**src/rtl/fetch_stage_pkg.sv**
```systemverilog
// Shared constants for the instruction-fetch front end.
// Imported by fetch_stage and pc_register.
package fetch_stage_pkg;

    localparam int          DEFAULT_DATA_WIDTH = 32;
    localparam logic [31:0] DEFAULT_TEXT_BASE  = 32'h0040_0000;
    localparam logic [31:0] NOP_INSTR          = 32'h0000_0000;
    localparam int          PC_INCREMENT       = 4;

endpackage

```
**src/rtl/fetch_stage_pc_register.sv**
```systemverilog
// Enabled register with parameterised reset value, used for the PC.
// Asynchronous active-low reset.
module pc_register
    import fetch_stage_pkg::*;
#(
    parameter int                    DATA_WIDTH  = DEFAULT_DATA_WIDTH,
    parameter logic [DATA_WIDTH-1:0] RESET_VALUE = '0
) (
    input  logic                  clk_i,
    input  logic                  rst_ni,
    input  logic                  en_i,
    input  logic [DATA_WIDTH-1:0] d_i,
    output logic [DATA_WIDTH-1:0] q_o
);

    logic [DATA_WIDTH-1:0] q_q;

    always_ff @(posedge clk_i or negedge rst_ni) begin
        if (!rst_ni) begin
            q_q <= RESET_VALUE;
        end else if (en_i) begin
            q_q <= d_i;
        end
    end

    assign q_o = q_q;

endmodule

```
**src/rtl/fetch_stage.sv**
```systemverilog
// Fetch stage: PC, ROM addressing and the IF/ID pipeline register.
// Define FETCH_BOUNDS_CHECK_EN to squash out-of-ROM fetches and raise Fault_o.
module fetch_stage
    import fetch_stage_pkg::*;
#(
    parameter int                    DATA_WIDTH   = DEFAULT_DATA_WIDTH,
    parameter logic [DATA_WIDTH-1:0] TEXT_BASE    = DATA_WIDTH'(DEFAULT_TEXT_BASE),
    parameter int                    MEMORY_DEPTH = 32
) (
    input  logic                  clk,
    input  logic                  reset,
    input  logic                  Stall_i,
    input  logic                  Redirect_i,
    input  logic [DATA_WIDTH-1:0] Target_i,
    input  logic [DATA_WIDTH-1:0] Instruction_i,
    output logic [DATA_WIDTH-1:0] MemAddress_o,
    output logic [DATA_WIDTH-1:0] PC_o,
    output logic [DATA_WIDTH-1:0] IFID_Instruction_o,
    output logic [DATA_WIDTH-1:0] IFID_PCPlus4_o,
    output logic                  IFID_Valid_o,
    output logic                  Fault_o
);

    localparam logic [DATA_WIDTH-1:0] NOP = DATA_WIDTH'(NOP_INSTR);
    localparam logic [DATA_WIDTH-1:0] INC = DATA_WIDTH'(PC_INCREMENT);

    logic [DATA_WIDTH-1:0] pc_q;
    logic [DATA_WIDTH-1:0] pc_d;
    logic [DATA_WIDTH-1:0] pc_plus4;
    logic [DATA_WIDTH-1:0] mem_addr;
    logic                  pc_en;
    logic                  capture;
    logic                  fetch_ok;

    logic [DATA_WIDTH-1:0] instr_q, instr_d;
    logic [DATA_WIDTH-1:0] pcp4_q, pcp4_d;
    logic                  valid_q, valid_d;

    assign pc_plus4 = pc_q + INC;
    assign mem_addr = pc_q - TEXT_BASE;
    assign pc_en    = Redirect_i | ~Stall_i;
    assign capture  = ~Redirect_i & ~Stall_i;
    // Low target bits are dropped so the PC is always word aligned.
    assign pc_d     = Redirect_i ? (Target_i & ~DATA_WIDTH'(3)) : pc_plus4;

    pc_register #(
        .DATA_WIDTH  (DATA_WIDTH),
        .RESET_VALUE (TEXT_BASE)
    ) u_pc (
        .clk_i  (clk),
        .rst_ni (reset),
        .en_i   (pc_en),
        .d_i    (pc_d),
        .q_o    (pc_q)
    );

`ifdef FETCH_BOUNDS_CHECK_EN
    localparam logic [DATA_WIDTH-1:0] ROM_WORDS = DATA_WIDTH'(MEMORY_DEPTH);

    logic fault_q;

    assign fetch_ok = (pc_q >= TEXT_BASE) && ((mem_addr >> 2) < ROM_WORDS);

    always_ff @(posedge clk or negedge reset) begin
        if (!reset) begin
            fault_q <= 1'b0;
        end else if (capture && !fetch_ok) begin
            fault_q <= 1'b1;
        end
    end

    assign Fault_o = fault_q;
`else
    assign fetch_ok = 1'b1;
    assign Fault_o  = 1'b0;
`endif

    always_comb begin
        instr_d = instr_q;
        pcp4_d  = pcp4_q;
        valid_d = valid_q;
        if (Redirect_i) begin
            instr_d = NOP;
            pcp4_d  = '0;
            valid_d = 1'b0;
        end else if (capture) begin
            instr_d = fetch_ok ? Instruction_i : NOP;
            pcp4_d  = pc_plus4;
            valid_d = fetch_ok;
        end
    end

    always_ff @(posedge clk or negedge reset) begin
        if (!reset) begin
            instr_q <= NOP;
            pcp4_q  <= '0;
            valid_q <= 1'b0;
        end else begin
            instr_q <= instr_d;
            pcp4_q  <= pcp4_d;
            valid_q <= valid_d;
        end
    end

    assign MemAddress_o       = mem_addr;
    assign PC_o               = pc_q;
    assign IFID_Instruction_o = instr_q;
    assign IFID_PCPlus4_o     = pcp4_q;
    assign IFID_Valid_o       = valid_q;

endmodule

```
**config.mk**
```make
export PLATFORM = ihp-sg13g2
export DESIGN_NAME = fetch_stage
export DESIGN_NICKNAME = d
export VERILOG_FILES = /design/src/rtl/fetch_stage_pkg.sv /design/src/rtl/fetch_stage_pc_register.sv /design/src/rtl/fetch_stage.sv
export SDC_FILE = /design/constraint.sdc
export NUM_CORES = 1
export LEC_CHECK = 0
export BUFFER_PORTS_ARGS = -buffer_cell sg13g2_buf_2
export CORE_ASPECT_RATIO = 1.1
export CORE_MARGIN = 24
export CORE_UTILIZATION = 48
export CTS_CLUSTER_DIAMETER = 50
export DETAILED_ROUTE_END_ITERATION = 10
export GPL_TIMING_DRIVEN = 0
export HOLD_SLACK_MARGIN = 0.05
export PLACE_DENSITY = 0.86
export SLEW_MARGIN = 5
export SYNTH_ARGS = -nofsm -noshare
export SYNTH_HDL_FRONTEND = slang
export SYNTH_HIERARCHICAL = 1
export SYNTH_SLANG_ARGS = --single-unit
```
**constraint.sdc**
```tcl
create_clock -name clk -period 1.2 [get_ports clk]
set_input_delay 0.06 -clock clk [delete_from_list [all_inputs] [get_ports clk]]
set_output_delay 0.06 -clock clk [all_outputs]
set_load 0.02 [all_outputs]
```
**ihp-sg13g2_excerpts/config.mk**
```make
# Some lines of ihp-sg13g2/config.mk
# A value set with ?= is a default, which the design's own settings replace.
export DONT_USE_CELLS += \
sg13g2_lgcp_1 \
sg13g2_sighold \
sg13g2_slgcp_1 \
sg13g2_dfrbp_2
export IO_PLACER_V ?= Metal2
export IO_PLACER_H ?= Metal3
export CORE_MARGIN ?= 17.5
export PLACE_DENSITY ?= 0.65
export MIN_ROUTING_LAYER    ?= Metal2
export MAX_ROUTING_LAYER    ?= Metal5
```
**ihp-sg13g2_excerpts/tech.lef**
```lef
# Some lines of ihp-sg13g2/lef/sg13g2_tech.lef
LAYER Metal2
  TYPE ROUTING ;
  DIRECTION VERTICAL ;
  PITCH 0.48 ;
  WIDTH 0.20 ;
END Metal2
LAYER Metal3
  TYPE ROUTING ;
  DIRECTION HORIZONTAL ;
  PITCH 0.42 ;
  WIDTH 0.20 ;
END Metal3
LAYER Metal4
  TYPE ROUTING ;
  DIRECTION VERTICAL ;
  PITCH 0.48 ;
  WIDTH 0.20 ;
END Metal4
LAYER Metal5
  TYPE ROUTING ;
  DIRECTION HORIZONTAL ;
  PITCH 0.42 ;
  WIDTH 0.20 ;
END Metal5
# Some lines of ihp-sg13g2/lef/sg13g2_stdcell.lef
SITE CoreSite
  CLASS CORE ;
  SIZE 0.48 BY 3.78 ;
END CoreSite
```
**ihp-sg13g2_excerpts/setRC.tcl**
```tcl
# Some lines of ihp-sg13g2/setRC.tcl
# Resistance in kohm and capacitance in pF, per um of wire. Final timing uses extracted values instead.
set_layer_rc -layer Metal2 -resistance 2.53519E-03 -capacitance 1.69121E-04
set_layer_rc -layer Metal3 -resistance 1.54329E-03 -capacitance 1.82832E-04
set_layer_rc -layer Metal4 -resistance 6.31424E-04 -capacitance 1.66454E-04
set_layer_rc -layer Metal5 -resistance 6.84051E-04 -capacitance 8.57431E-05
set_wire_rc -signal -resistance 2.07259E-03 -capacitance 1.73072E-04
set_wire_rc -clock -resistance 2.48603E-03 -capacitance 1.44812E-04
```
**ihp-sg13g2_excerpts/cells.lib**
```liberty
/* Excerpt of the cell library that the flow read, with its values unchanged. Cells: for some kinds
   of gate, the type with the most total area after synthesis of run 1. It also covers part of the
   worst setup path after layout of run 1. Some of that path's arcs have their delay table, with
   only the index points near the path's slews and loads. The other tables are samples, cut to their
   first index points. Everything else is left out. */
/* ihp-sg13g2/lib/sg13g2_stdcell_typ_1p20V_25C.lib */
library (sg13g2_stdcell_typ_1p20V_25C) {
  delay_model : table_lookup;
  capacitive_load_unit (1,pf);
  leakage_power_unit : "1pW";
  time_unit : "1ns";
  voltage_unit : "1V";
  nom_temperature : 25;
  nom_voltage : 1.2;
  operating_conditions (sg13g2_stdcell_typ_1p20V_25C) {
    process : 1;
    temperature : 25;
    voltage : 1.2;
  }
  lu_table_template (TIMING_DELAY_7x7ds1) {
    variable_1 : input_net_transition;
    variable_2 : total_output_net_capacitance;
  }
  power_lut_template (passive_POWER_7x1ds1) {
    variable_1 : input_transition_time;
  }
  cell (sg13g2_a21oi_1) {
    area : 9.072;
    cell_leakage_power : 114.477;
    pin (Y) {
      direction : "output";
      function : "!((A1*A2)+B1)";
      timing () {
        related_pin : "A1";
        timing_sense : negative_unate;
        timing_type : combinational;
        cell_fall (TIMING_DELAY_7x7ds1) {
          index_1 ("0.0186, 0.0966, 0.174");
          index_2 ("0.001, 0.0234");
          values ( \
            "0.0394872, 0.134277", \
            "0.0686326, 0.176287", \
            "0.0868663, 0.213236" \
          );
        }
      }
    }
    pin (A1) {
      direction : "input";
      capacitance : 0.00301392;
    }
    pin (A2) {
      direction : "input";
      capacitance : 0.00304949;
    }
    pin (B1) {
      direction : "input";
      capacitance : 0.00287829;
    }
  }
  cell (sg13g2_buf_8) {
    area : 23.5872;
    pin (X) {
      direction : "output";
      function : "A";
      timing () {
        related_pin : "A";
        timing_sense : positive_unate;
        timing_type : combinational;
        cell_fall (TIMING_DELAY_7x7ds1) {
          index_1 ("0.0186, 0.0966, 0.174");
          index_2 ("0.001, 0.1872");
          values ( \
            "0.0630408, 0.128584", \
            "0.100198, 0.166951", \
            "0.124937, 0.193854" \
          );
        }
      }
    }
    pin (A) {
      direction : "input";
      capacitance : 0.00856578;
    }
  }
  cell (sg13g2_dfrbpq_1) {
    area : 48.9888;
    cell_leakage_power : 510.516;
    pin (Q) {
      direction : "output";
      function : "IQ";
    }
    pin (CLK) {
      direction : "input";
      capacitance : 0.00276968;
      internal_power () {
        rise_power (passive_POWER_7x1ds1) {
          index_1 ("0.0186, 0.0966");
          values ( \
            "0.0110468, 0.0106605" \
          );
        }
      }
    }
    pin (D) {
      direction : "input";
      capacitance : 0.00141962;
    }
    pin (RESET_B) {
      direction : "input";
      capacitance : 0.00508666;
    }
    ff (IQ,IQN) {
      clear : "RESET_B'";
      clocked_on : "CLK";
      next_state : "D";
    }
  }
  cell (sg13g2_dfrbpq_2) {
    area : 50.8032;
    pin (Q) {
      direction : "output";
      function : "IQ";
      timing () {
        related_pin : "CLK";
        timing_sense : non_unate;
        timing_type : rising_edge;
        cell_rise (TIMING_DELAY_7x7ds1) {
          index_1 ("0.0186, 0.0966, 0.174");
          index_2 ("0.001, 0.0468, 0.078");
          values ( \
            "0.167479, 0.239245, 0.282804", \
            "0.205028, 0.276785, 0.320311", \
            "0.230715, 0.302456, 0.345941" \
          );
        }
      }
    }
    pin (CLK) {
      direction : "input";
      capacitance : 0.00277906;
    }
    pin (D) {
      direction : "input";
      capacitance : 0.00142328;
    }
    pin (RESET_B) {
      direction : "input";
      capacitance : 0.00513072;
    }
    ff (IQ,IQN) {
      clear : "RESET_B'";
      clocked_on : "CLK";
      next_state : "D";
    }
  }
  cell (sg13g2_mux2_1) {
    area : 18.144;
    cell_leakage_power : 246.339;
    pin (X) {
      direction : "output";
      function : "(!S*A0)+(S*A1)";
      timing () {
        related_pin : "A1";
        timing_sense : positive_unate;
        timing_type : combinational;
        cell_fall (TIMING_DELAY_7x7ds1) {
          index_1 ("0.0186, 0.0966, 0.174");
          index_2 ("0.001, 0.0234");
          values ( \
            "0.0969935, 0.171768", \
            "0.128675, 0.204437", \
            "0.152699, 0.230586" \
          );
        }
      }
    }
    pin (A0) {
      direction : "input";
      capacitance : 0.00278055;
    }
    pin (A1) {
      direction : "input";
      capacitance : 0.00288461;
    }
    pin (S) {
      direction : "input";
      capacitance : 0.00505031;
    }
  }
  cell (sg13g2_nand2_1) {
    area : 7.2576;
    cell_leakage_power : 81.2456;
    pin (Y) {
      direction : "output";
      function : "!(A*B)";
    }
    pin (A) {
      direction : "input";
      capacitance : 0.00288593;
    }
    pin (B) {
      direction : "input";
      capacitance : 0.00297812;
    }
  }
  cell (sg13g2_nand4_1) {
    area : 10.8864;
    pin (Y) {
      direction : "output";
      function : "!(A*B*C*D)";
      timing () {
        related_pin : "B";
        timing_sense : negative_unate;
        timing_type : combinational;
        cell_fall (TIMING_DELAY_7x7ds1) {
          index_1 ("0.0186, 0.0966");
          index_2 ("0.001, 0.0234");
          values ( \
            "0.0712232, 0.249198", \
            "0.0971045, 0.281225" \
          );
        }
      }
    }
    pin (A) {
      direction : "input";
      capacitance : 0.00287103;
    }
    pin (B) {
      direction : "input";
      capacitance : 0.00301034;
    }
    pin (C) {
      direction : "input";
      capacitance : 0.00302907;
    }
    pin (D) {
      direction : "input";
      capacitance : 0.00299934;
    }
  }
  cell (sg13g2_nor4_2) {
    area : 21.7728;
    pin (Y) {
      direction : "output";
      function : "!(A+B+C+D)";
      timing () {
        related_pin : "D";
        timing_sense : negative_unate;
        timing_type : combinational;
        cell_rise (TIMING_DELAY_7x7ds1) {
          index_1 ("0.0186, 0.0966, 0.174");
          index_2 ("0.001, 0.0468");
          values ( \
            "0.0622659, 0.339914", \
            "0.0865372, 0.365531", \
            "0.10441, 0.392836" \
          );
        }
      }
    }
    pin (A) {
      direction : "input";
      capacitance : 0.00575888;
    }
    pin (B) {
      direction : "input";
      capacitance : 0.00571716;
    }
    pin (C) {
      direction : "input";
      capacitance : 0.00567206;
    }
    pin (D) {
      direction : "input";
      capacitance : 0.00553397;
    }
  }
  cell (sg13g2_xnor2_1) {
    area : 14.5152;
    pin (Y) {
      direction : "output";
      function : "!(A^B)";
      timing () {
        related_pin : "B";
        timing_sense : non_unate;
        timing_type : combinational;
        cell_rise (TIMING_DELAY_7x7ds1) {
          index_1 ("0.0186, 0.0966, 0.174");
          index_2 ("0.001, 0.0234");
          values ( \
            "0.04714, 0.18021", \
            "0.0754391, 0.216223", \
            "0.0931871, 0.250497" \
          );
        }
      }
    }
    pin (A) {
      direction : "input";
      capacitance : 0.00562179;
    }
    pin (B) {
      direction : "input";
      capacitance : 0.00508831;
    }
  }
}
```
== After elaboration in Yosys (flattened, before gate mapping) ==
Index checks and enable logic that the tools add are counted.

* Bits in registers: 97
* Input port bits: 68
* Output and inout bits: 130
* Word-level logic and storage cells: 18

* Add/subtract/negate cells: 2
* Mux-type cells: 7
* Bitwise gates (word level): 4
* Reduce and logical (&&, ||, !) cells: 1

{| class="wikitable"
|+ Operators by type and width
! cell !! count
|-
| 32-bit 2-to-1 mux || 5
|-
| 32-bit by 3-bit adder with 32-bit output, second input constant || 1
|-
| 32-bit by 23-bit subtractor with 32-bit output, second input constant || 1
|-
| 1-bit 2-to-1 mux || 2
|-
| 1-bit NOT || 2
|-
| 2-bit nonzero test || 1
|-
| 1-bit AND || 1
|-
| 1-bit OR || 1
|}

== Longest topological paths before layout ==
Gate-level depths: netlist of run 1.

* Depth after elaboration: 4
* Depth in mapped cells: 8
* Depth with buffers taken out: 6

== By module ==
Netlist of run 1, hierarchy kept.

{| class="wikitable"
|+ Modules (own cells, without submodules)
! module !! times used !! cells each !! area each (um^2) !! sequential area each (um^2)
|-
| fetch_stage || 1 || 569 || 7927.0 || 3184.3
|-
| pc_register || 1 || 70 || 2338.8 || 1567.6
|}

== Worst setup path after synthesis of run 1 ==
No wires, ideal clock.

* Path kind: register to register
* From: register u_pc.q_q[2], in the netlist u_pc/q_o[2]
* To: register u_pc.q_q[19], in the netlist u_pc/q_o[19]
* Library setup time: 123 ps
* Arrival: 1225 ps
* Required time: 1077 ps
* Setup slack: -148 ps
* Stages on the path, launching flop included: 9
* Buffers on the path: 3
* Clock period less this slack: 1348 ps
* Path through: dfrbpq_1 buf_8 nand4_1 buf_4 buf_1 or4_1 o21ai_1 a22oi_1 mux2_1

* Longest elaborated chain between the ends: 2

{| class="wikitable"
|+ RTL lines
! element !! RTL line !! text
|-
| start, declared || fetch_stage_pc_register.sv:16 || <nowiki>logic [DATA_WIDTH-1:0] q_q;</nowiki>
|-
| start signal, assigned || fetch_stage_pc_register.sv:22 || <nowiki>q_q <= d_i;</nowiki>
|-
| 32-bit by 3-bit adder with 32-bit output || fetch_stage.sv:39 || <nowiki>assign pc_plus4 = pc_q + INC;</nowiki>
|-
| 32-bit 2-to-1 mux || fetch_stage.sv:44 || <nowiki>assign pc_d = Redirect_i ? (Target_i & ~DATA_WIDTH'(3)) : pc_plus4;</nowiki>
|-
| named net pc_d[19] || fetch_stage.sv:28 || <nowiki>logic [DATA_WIDTH-1:0] pc_d;</nowiki>
|}

The timed path passes the listed nets, and every way through them passes these cells.
A chain may end at the register's enable or synchronous reset.

== Worst setup path after layout of run 1 ==
* From: register u_pc.q_q[6], in the netlist u_pc/q_o[6]
* To: register u_pc.q_q[15], in the netlist u_pc/q_o[15]

The elaborated chain is that of the path after synthesis.

== Cells and area after synthesis of run 1, for the excerpt's cell types ==
{| class="wikitable"
|+ Instances and area
! cell !! count !! area of all instances (um^2)
|-
| dfrbpq_1 || 97 || 4751.9
|-
| nand2_1 || 98 || 711.2
|-
| a21oi_1 || 71 || 644.1
|-
| mux2_1 || 32 || 580.6
|-
| xnor2_1 || 14 || 203.2
|-
| nand4_1 || 16 || 174.2
|-
| buf_8 || 7 || 165.1
|-
| nor4_2 || 4 || 87.1
|-
| other types (23) || 300 || 2948.3
|-
| total || 639 || 10265.8
|}

== Slew, load and delay along the final worst setup path of run 1 ==
Extracted parasitics: loads include the wires, and delays are computed at the effective capacitance, not at the whole load.

* Path kind: register to register
* Clock arrival at the launching flip-flop: 0.2964 ns

{| class="wikitable"
|+ Arcs
! cell !! arc !! edges !! input wire delay (ns) !! input transition (ns) !! load capacitance (pF) !! arc delay (ns) !! arrival at the output (ns)
|-
| dfrbpq_2 || CLK->Q || rise->rise || 0.0000 || 0.0300 || 0.0165 || 0.1972 || 0.4936
|-
| nand4_1 || B->Y || rise->fall || 0.0003 || 0.0464 || 0.0073 || 0.1313 || 0.6252
|-
| buf_2 || A->X || fall->fall || 0.0001 || 0.1159 || 0.0248 || 0.1360 || 0.7614
|-
| buf_8 || A->X || fall->fall || 0.0002 || 0.0518 || 0.0232 || 0.0867 || 0.8483
|-
| buf_16 || A->X || fall->fall || 0.0002 || 0.0249 || 0.0533 || 0.0753 || 0.9238
|-
| buf_1 || A->X || fall->fall || 0.0006 || 0.0255 || 0.0066 || 0.0694 || 0.9937
|-
| nor4_2 || D->Y || fall->rise || 0.0001 || 0.0298 || 0.0096 || 0.1180 || 1.1118
|-
| buf_2 || A->X || rise->rise || 0.0001 || 0.1397 || 0.0104 || 0.1217 || 1.2336
|-
| xnor2_1 || B->Y || rise->rise || 0.0002 || 0.0369 || 0.0136 || 0.1297 || 1.3634
|-
| a21oi_1 || A1->Y || rise->fall || 0.0002 || 0.1380 || 0.0092 || 0.1216 || 1.4852
|-
| mux2_1 || A1->X || fall->fall || 0.0002 || 0.0965 || 0.0039 || 0.1383 || 1.6237
|}

* Arrival: 1.6238 ns
* Required time: 1.3776 ns
* Setup slack: -0.2462 ns

==> results of run 1 <==
## metrics by stage
step                      TNS (ps)  cells  power (W)
after global routing         -9160   1084     0.0111
after detailed placement    -21350    895    0.00698
final                        -6880   1084     0.0108
after global placement      -35930    832    0.00688
after CTS                    -2900   1042     0.0105
after floorplan               -373    639    0.00612
## worst max path at each step
| stage | startpoint | endpoint | slack, ps | depth (start not counted) |
|---|---|---|---|---|
| 6_report | u_pc/q_o[6] | u_pc/q_o[15] | -250 | 10 |
| 2_1_floorplan | u_pc/q_o[16] | u_pc/q_o[29] | -40 | 7 |
| 5_1_grt | u_pc/q_o[22] | MemAddress_o[28] | -310 | 9 |
| 3_3_place_gp | reset | IFID_Instruction_o[14] | -360 | 1 |
| 4_1_cts | u_pc/q_o[23] | MemAddress_o[31] | -200 | 7 |
| 3_5_place_dp | u_pc/q_o[15] | u_pc/q_o[28] | -480 | 9 |
## routing by layer
layer	global-route usage [%]	up-vias
Metal4	0.685	13
Metal5	0	-
Metal3	17.9	595
Metal1	-	3153
Metal2	31.2	3300
## worst max-delay path: stages, from the launching register on
cell and delay [ps]:
dfrbpq_2 200, nand4_1 130, buf_2 140, buf_8 90, buf_16 80, buf_1 70, nor4_2 120, buf_2 120
xnor2_1 130, a21oi_1 120, mux2_1 140
## layout make-up
class,count,area (um2),share of cell area [%]
multi-input combinational,434,4670,29.6
clock buffer,17,749,4.74
clock inverter,15,81.6,0.516
sequential,97,4800,30.3
tie,1,7.26,0.0459
timing repair buffer,421,4510,28.5
buffer,74,849,5.37
inverter,25,142,0.895
## placed cells by master (no fill, tap or decap), types with 14 or more instances in the layout
master         instances
o21ai_1               34
mux2_1                32
nand3_1               22
a21oi_1               59
or4_1                 28
dfrbpq_2              25
and4_1                14
xnor2_1               14
buf_2                224
nand4_1               16
dlygate4sd3_1         50
inv_1                 39
dfrbpq_1              72
buf_1                178
nor2_1                37
nand2_1               97
buf_8                 26
buf_16                28
## power by group through the flow
| stage | Combinational, W | Sequential [W] | Clock [W] |
|---|---|---|---|
| 2_1_floorplan | 0.000963 | 0.00516 | 0 |
| 3_3_place_gp | 0.00185 | 0.00503 | 0 |
| 3_5_place_dp | 0.00195 | 0.00503 | 0 |
| 4_1_cts | 0.00238 | 0.00495 | 0.00313 |
| 5_1_grt | 0.00280 | 0.00499 | 0.00329 |
| 6_report | 0.00264 | 0.00497 | 0.00315 |
## state kept, by name (all words and copies together), names as in the netlist
name	cells
IFID_Valid_o	1
IFID_Instruction_o	32
IFID_PCPlus4_o	32
u_pc/q_o	32
## logic make-up after synthesis
logic type | count (synthesis)
multiplexers | 35
AO/OA/AOI/OAI | 109
flip-flops | 97
other | 1
buffers and inverters | 107
XOR/XNOR | 19
AND/OR/NAND/NOR | 271
## timing repair
item | CTS | global route
endpoints found under the setup margin | 64 | 72
cloned | 0 | 0
setup buffers | 75 | 48
resized for setup | 85 | 59
hold buffers | 48 | 2
pin swaps | 56 | 48
endpoints found under the hold margin | 48 | 2
==> impl_metrics.env, run 1 <==
export IMPL_status="finished with violations"
export IMPL_violations="max-fanout violations, negative setup slack"
export IMPL_hold_start="Target_i[12]"
export IMPL_grt_pass1_wl_mm=50.3
export IMPL_numCtsBuffers=17
export IMPL_power_leakage_nw=454
export IMPL_setup_violations=48
export IMPL_yosysSeqAreaShare_pct=46.3
export IMPL_ys_types=31
export IMPL_endpoint_kind="flip-flop"
export IMPL_die_h_um=201
export IMPL_fin_crit_sh_pct=121
export IMPL_synthFlopType="dfrbpq_1"
export IMPL_irDropWorstVdd_mv=26.5
export IMPL_reg2reg_to="u_pc/q_o[15]"
export IMPL_vias=7061
export IMPL_fmaxAchievable_mhz=691
export IMPL_cp_arrival_ps=1620
export IMPL_worstSkewPairLatency_ps=300
export IMPL_finalHoldViolations=0
export IMPL_drive_gt1_share_pct=31.9
export IMPL_coreArea_um2=20500
export IMPL_swShare_pct=25.4
export IMPL_maxCapViolations=0
export IMPL_ff2ff_path_depth=10
export IMPL_rsz0062_at_grt="true"
export IMPL_relSlewSlack_pct=88.0
export IMPL_grt_start_max_net_pins=17
export IMPL_required_ps=1380
export IMPL_vias_per_cell=6.51
export IMPL_grt_antenna_before_repair=0
export IMPL_dp_hpwl_mm=23.9
export IMPL_synthSimpleGateAreaFrac_pct=24.8
export IMPL_die_w_um=187
export IMPL_groute_usage_overall_pct=12.0
export IMPL_drv_fanout=1
export IMPL_synth_area_top_cells="dfrbpq_1 (46%), nand2_1 (6.9%), a21oi_1 (6.3%)"
export IMPL_tightest_slew_ps=301
export IMPL_setup_slack_ps=-246
export IMPL_tap_cells=0
export IMPL_clk_pin_slew_worst_paths_ps=30
export IMPL_hold_depth=4
export IMPL_wl_per_cell_um=35.4
export IMPL_fin_crit_ps=1450
export IMPL_yosys_area_top_type_share_pct=46.3
export IMPL_rows=39
export IMPL_postLayoutCoreUtil_pct=77.1
export IMPL_yosys_cell_count_top_type="nand2_1"
export IMPL_synth_commonest_cells="nand2_1 (98), dfrbpq_1 (97), a21oi_1 (71)"
export IMPL_synth_warnings=4
export IMPL_place_area_um2=12600
export IMPL_synth_top_cell_by_area="dfrbpq_1"
export IMPL_antenna_left=0
export IMPL_gr_total_overflow=0
export IMPL_cts_tree="done"
export IMPL_synthXorXnorAreaFrac_pct=2.69
export IMPL_internal_power_w=0.00803
export IMPL_start_util_pct=50.0
export IMPL_fin_area_um2=15800
export IMPL_power_frac_seq_pct=46.2
export IMPL_port_buffers=193
export IMPL_first_global_vias=6464
export IMPL_path_class="flip-flop to flip-flop"
export IMPL_clk_path_buf_depth=2
export IMPL_pin_count=198
export IMPL_metal3WireLength_mm=15.4
export IMPL_synthesis_nets=707
export IMPL_cts_sinks=97
export IMPL_fin_nets=1139
export IMPL_syn_inst=639
export IMPL_metal4_length_mm=4.74
export IMPL_finalMaxSlewViolations=0
export IMPL_synth_area_per_cell_um2=16.1
export IMPL_route_detailed_drc=0
export IMPL_synth_compound_area_share_pct=9.74
export IMPL_power_density_nw_per_um2=681
export IMPL_pre_cts_ws_ps=-478
export IMPL_top_layer_used="Metal5"
export IMPL_dieArea_um2=37700
export IMPL_r2r_start="u_pc/q_o[6]"
export IMPL_syn_cell_area_um2=10300
export IMPL_h_tree_depth=4
export IMPL_holdPathEnd="u_pc/q_o[12]"
export IMPL_r2r_slack_ps=-250
export IMPL_drt_iter0_markers=855
export IMPL_metal2_length_mm=18.1
export IMPL_hold_ws_ps=58.8
export IMPL_fin_skew_ps=4.16
export IMPL_p_clk_share_pct=29.3
export IMPL_fillers=783
export IMPL_area_growth_pct=54.0
export IMPL_start_kind="flip-flop"
export IMPL_synth_seq_cells=97
export IMPL_p_comb_share_pct=24.6
export IMPL_gp_congestion=0.591
export IMPL_muxShareOfSynthArea_pct=6.24
export IMPL_min_path_type="input port to flip-flop"
export IMPL_firstDrtPassIters=5
export IMPL_synth_comb_area_leader="simple AND/OR/NAND/NOR gates"
export IMPL_num_antenna_cells=0
export IMPL_switching_power_w=0.00273
export IMPL_wirelength_mm=38.4
export IMPL_root_buffer="buf_8"
export IMPL_cp_max_fo=7
No activity file was read; power rests on OpenSTA's default activity.
==> inputs of run 2 (changes only) <==
CELL_PAD_IN_SITES_DETAIL_PLACEMENT = 1   (was unset)
CELL_PAD_IN_SITES_GLOBAL_PLACEMENT = 1   (was unset)
CORE_UTILIZATION = 37   (was 48)
==> run 2 against run 1 <==
  * The run still ends with max-fanout violations, negative setup slack unresolved
  * Sequential share of layout area decreased by 0.34 points
  * Combinational power up 6%
  * Highest routed layer unchanged
  * Largest cell class unchanged
  * Critical path type unchanged
  * First-iteration DRC count is 30% lower
  * Cell count down 0.28%
  * Design area is 1.1% higher
  * Global-route usage shrank 0.56 points
  * Non-clock buffer count decreased by 3
  * Via count fell by 0.68%
  * Total power up 1.8%
  * Register-to-register slack about the same
  * Die area increased by 22%
==> impl_metrics.env, run 2 (synthesized netlist as in run 1, its figures left out) <==
export IMPL_final_common_cell="buf_2"
export IMPL_p_comb_share_pct=25.5
export IMPL_fin_crit_ps=1430
export IMPL_finalMaxSlewViolations=0
export IMPL_groute_usage_overall_pct=11.4
export IMPL_hold_depth=4
export IMPL_finalHoldViolations=0
export IMPL_start_util_pct=38.1
export IMPL_clk_path_buf_depth=2
export IMPL_worstSkewPairLatency_ps=310
export IMPL_switching_power_w=0.00284
export IMPL_postLayoutCoreUtil_pct=59.3
export IMPL_wirelength_mm=43.2
export IMPL_fillers=1786
export IMPL_status="finished with violations"
export IMPL_cp_arrival_ps=1580
export IMPL_grt_pass1_wl_mm=57.5
export IMPL_root_buffer="buf_8"
export IMPL_tightest_slew_ps=303
export IMPL_first_global_vias=6837
export IMPL_violations="max-fanout violations, negative setup slack"
export IMPL_setup_slack_ps=-234
export IMPL_drive_gt1_share_pct=32.6
export IMPL_numCtsBuffers=17
export IMPL_internal_power_w=0.00811
export IMPL_maxCapViolations=0
export IMPL_endpoint_kind="flip-flop"
export IMPL_power_density_nw_per_um2=685
export IMPL_route_detailed_drc=0
export IMPL_start_kind="flip-flop"
export IMPL_p_clk_share_pct=29.0
export IMPL_pin_count=198
export IMPL_setup_violations=53
export IMPL_power_leakage_nw=709
export IMPL_wl_per_cell_um=40.0
export IMPL_fin_area_um2=16000
export IMPL_cts_sinks=97
export IMPL_coreArea_um2=26900
export IMPL_firstDrtPassIters=4
export IMPL_rows=45
export IMPL_gp_congestion=0.603
export IMPL_fin_crit_sh_pct=119
export IMPL_dp_hpwl_mm=26.7
export IMPL_grt_start_max_net_pins=17
export IMPL_grt_antenna_before_repair=0
export IMPL_path_class="flip-flop to flip-flop"
export IMPL_die_h_um=223
export IMPL_swShare_pct=25.9
export IMPL_irDropWorstVdd_mv=10.3
export IMPL_cts_tree="done"
export IMPL_tap_cells=0
export IMPL_power_total_w=0.0110
export IMPL_required_ps=1350
export IMPL_fin_nets=1136
export IMPL_antenna_left=0
export IMPL_min_path_type="input port to flip-flop"
export IMPL_h_tree_depth=4
export IMPL_fin_skew_ps=13.2
export IMPL_num_antenna_cells=0
export IMPL_drt_iter0_markers=597
export IMPL_port_buffers=193
export IMPL_area_growth_pct=55.7
export IMPL_vias_per_cell=6.49
export IMPL_power_frac_seq_pct=45.5
export IMPL_drv_fanout=1
export IMPL_relSlewSlack_pct=87.9
export IMPL_gr_total_overflow=0
export IMPL_rsz0062_at_grt="true"
export IMPL_place_area_um2=12600
export IMPL_final_cell_mix="buf_2 (221), buf_1 (173), nand2_1 (96)"
export IMPL_vias=7013
export IMPL_cp_max_fo=2
export IMPL_dieArea_um2=46100
export IMPL_ff2ff_path_depth=10
export IMPL_clk_pin_slew_worst_paths_ps=30
export IMPL_die_w_um=207
export IMPL_fmaxAchievable_mhz=698
-- run 2: cell types whose count changed in the layout (fill, tap and decap cells not counted), moves of 2 or more --
cell / before / now
buf_1: 178 / 173
buf_16: 28 / 32
a21oi_1: 59 / 56
a21oi_2: 12 / 15
buf_2: 224 / 221
nor3_1: 7 / 5
nor3_2: 5 / 7
-- run 2: critical path, stage by stage, from the launching register on --
cell      delay, ps
dfrbpq_2        200
buf_8            80
buf_16           60
nand4_1         200
nor4_2          200
buf_1           120
buf_1            70
buf_1            60
buf_2            70
a21oi_2          50
a221oi_1        160
-- run 2: metrics by stage --
step           hold slack, ps  TNS [ps]  setup slack (ps)  instances
5_1_grt                  45.3    -12320              -313       1081
3_3_place_gp              236    -41730              -405        832
3_5_place_dp              238    -23460              -528        895
2_1_floorplan             157      -373             -44.8        639
4_1_cts                  53.7     -4490              -196       1047
6_report                 55.9     -7390              -234       1081
-- run 2: power groups by stage --
stage          Combinational [W]  Clock (W)  Sequential, W
2_1_floorplan           0.000963          0        0.00516
3_3_place_gp             0.00188          0        0.00504
3_5_place_dp             0.00201          0        0.00503
4_1_cts                  0.00253    0.00312        0.00496
5_1_grt                  0.00297    0.00331        0.00501
6_report                 0.00279    0.00318        0.00499
-- run 2: layout make-up --
type / count / area, um2 / share of cell area, %
flip-flops and latches: 97 / 4800 / 30.0
multi-input cells: 434 / 4700 / 29.4
repair buffers: 419 / 4650 / 29.1
plain buffers: 73 / 851 / 5.32
clock buffers: 17 / 749 / 4.69
inverters: 25 / 143 / 0.897
clock inverters: 15 / 81.6 / 0.511
tie cells: 1 / 7.26 / 0.0454
-- run 2: worst paths after layout --
path,from,slack [ps],to
max in group asynchronous,reset,60,IFID_PCPlus4_o[15]
max reg2reg,u_pc/q_o[10],-230,IFID_PCPlus4_o[19]
max,u_pc/q_o[10],-230,IFID_PCPlus4_o[19]
min,Target_i[28],60,u_pc/q_o[28]
min reg2reg,IFID_Instruction_o[16],300,IFID_Instruction_o[16]
min in group asynchronous,reset,190,u_pc/q_o[17]
-- run 2: timing repair --
action | CTS | global route
resized for setup | 106 | 47
setup buffers | 75 | 42
pin swaps | 64 | 57
setup endpoints to repair | 58 | 70
endpoints found under the hold margin | 51 | 0
hold buffers | 51 | 0
-- run 2: layer usage --
layer | wire length [um] | GRT usage (%)
Metal5 | 136 | 0
Metal4 | 2990 | 0.797
Metal3 | 17800 | 17.0
Metal2 | 22300 | 29.4
==> inputs of run 3 (changes only) <==
TNS_END_PERCENT = 5   (was unset)
==> run 3 against run 2 <==
  * The run still ends with max-fanout violations, negative setup slack unresolved
  * Fmax fell by 1.7%
  * Clock power fell by 1%
  * Register-to-register slack barely moved
  * Combinational power fell by 11%
  * Cell count fell by 3.1%
  * Die area did not move
  * Routed wire length fell by 12%
  * Non-clock buffer count fell by 34
  * Largest cell class unchanged
==> impl_metrics.env, run 3 (synthesized netlist as in run 1, its figures left out) <==
export IMPL_drv_fanout=1
export IMPL_grt_pass1_wl_mm=53.3
export IMPL_route_detailed_drc=0
export IMPL_worstSkewPairLatency_ps=310
export IMPL_pre_cts_ws_ps=-545
export IMPL_power_total_w=0.0106
export IMPL_finalMaxSlewViolations=0
export IMPL_fin_nets=1102
export IMPL_numCtsBuffers=17
export IMPL_r2r_start="u_pc/q_o[22]"
export IMPL_ff2ff_path_depth=9
export IMPL_min_path_type="input port to flip-flop"
export IMPL_area_growth_pct=50.0
export IMPL_num_antenna_cells=0
export IMPL_groute_usage_overall_pct=10.7
export IMPL_grt_start_max_net_pins=17
export IMPL_status="finished with violations"
export IMPL_start_kind="flip-flop"
export IMPL_drive_gt1_share_pct=29.4
export IMPL_metal2_length_mm=20.4
export IMPL_antenna_left=0
export IMPL_rsz0062_at_grt="true"
export IMPL_cp_arrival_ps=1400
export IMPL_fmaxAchievable_mhz=686
export IMPL_cts_tree="done"
export IMPL_setup_slack_ps=-258
export IMPL_swShare_pct=24.8
export IMPL_wirelength_mm=38.2
export IMPL_p_clk_share_pct=29.6
export IMPL_fin_crit_sh_pct=122
export IMPL_cts_sinks=97
export IMPL_setup_violations=46
export IMPL_clk_pin_slew_worst_paths_ps=30
export IMPL_p_comb_share_pct=23.4
export IMPL_clk_path_buf_depth=2
export IMPL_pin_count=198
export IMPL_firstDrtPassIters=4
export IMPL_coreArea_um2=26900
export IMPL_start_util_pct=38.1
export IMPL_r2r_slack_ps=-240
export IMPL_metal4_length_mm=1.69
export IMPL_die_w_um=207
export IMPL_hold_ws_ps=60.0
export IMPL_tightest_slew_ps=292
export IMPL_wl_per_cell_um=36.5
export IMPL_metal3WireLength_mm=16.1
export IMPL_vias_per_cell=6.19
export IMPL_gr_total_overflow=0
export IMPL_finalHoldViolations=0
export IMPL_reg2reg_to="u_pc/q_o[29]"
export IMPL_final_setup_tns_ps=-6760
export IMPL_root_buffer="buf_8"
export IMPL_gp_congestion=0.600
export IMPL_dp_hpwl_mm=27.0
export IMPL_relSlewSlack_pct=88.4
export IMPL_power_leakage_nw=734
export IMPL_switching_power_w=0.00264
export IMPL_rows=45
export IMPL_die_h_um=223
export IMPL_power_density_nw_per_um2=689
export IMPL_internal_power_w=0.00798
export IMPL_endpoint_kind="output port"
export IMPL_port_buffers=193
export IMPL_first_global_vias=6471
export IMPL_required_ps=1140
export IMPL_power_frac_seq_pct=47.0
export IMPL_fin_skew_ps=12.1
export IMPL_maxCapViolations=0
export IMPL_top_layer_used="Metal5"
export IMPL_violations="max-fanout violations, negative setup slack"
export IMPL_crit_start="u_pc/q_o[22]"
export IMPL_tap_cells=0
export IMPL_endpoint="MemAddress_o[31]"
export IMPL_path_class="flip-flop to output port"
export IMPL_grt_antenna_before_repair=0
export IMPL_final_cell_mix="buf_2 (207), buf_1 (157), nand2_1 (97)"
export IMPL_irDropWorstVdd_mv=9.51
export IMPL_drt_iter0_markers=373
export IMPL_h_tree_depth=4
export IMPL_vias=6478
export IMPL_final_common_cell="buf_2"
export IMPL_dieArea_um2=46100
export IMPL_cp_max_fo=7
export IMPL_postLayoutCoreUtil_pct=57.2
export IMPL_fin_crit_ps=1460
-- run 3: timing repair --
action,CTS,global route
pin swaps,28,31
hold buffers,56,0
setup endpoints to repair,61,56
resized for setup,67,31
setup buffers,18,51
hold endpoints to repair,56,0
-- run 3: worst min-delay path by stage --
| stage | from | to | slack [ps] | depth (start not counted) |
|---|---|---|---|---|
| finish | Target_i[21] | u_pc/q_o[21] | 60 | 4 |
| global route | Target_i[21] | u_pc/q_o[21] | 70 | 4 |
| CTS | Target_i[10] | u_pc/q_o[10] | 50 | 4 |
| detailed placement | Instruction_i[28] | IFID_Instruction_o[28] | 240 | 3 |
| global placement | Instruction_i[7] | IFID_Instruction_o[7] | 240 | 3 |
| floorplan | reset | IFID_Instruction_o[0] | 160 | 0 |
-- run 3: critical path: stages (launching register included) --
cell and delay [ps]:
dfrbpq_2 200, inv_4 40, buf_16 80, nor4_2 200, buf_1 120, nand3_1 110, nor2_1 100, xor2_1 130
buf_2 120
-- run 3: cell type report --
cell class              count  area, um2
inverters                  25        142
clock buffers              17        749
fillers                  1839      11500
repair buffers            380       4090
clock inverters            15       81.6
multi-input cells         434       4590
tie cells                   1       7.26
plain buffers              78        943
flip-flops and latches     97       4790
-- run 3: power groups by stage --
stage	clock [W]	combinational, W	sequential, W
floorplan	0	0.000956	0.00516
global placement	0	0.00187	0.00504
detailed placement	0	0.00199	0.00503
CTS	0.00316	0.00231	0.00500
global route	0.00328	0.00266	0.00502
finish	0.00314	0.00248	0.00499
-- run 3: through the flow --
step	cell area [um2]	std cells
4_1_cts	14900	1000
3_3_place_gp	12100	832
5_1_grt	15400	1047
2_1_floorplan	10300	639
3_5_place_dp	12500	895
6_report	15400	1047
-- run 3: layer usage --
metal / vias up / GRT usage (%)
Metal1: 3072 / -
Metal2: 3156 / 27.3
Metal3: 248 / 15.9
Metal4: 2 / 0.835
Metal5: - / 0
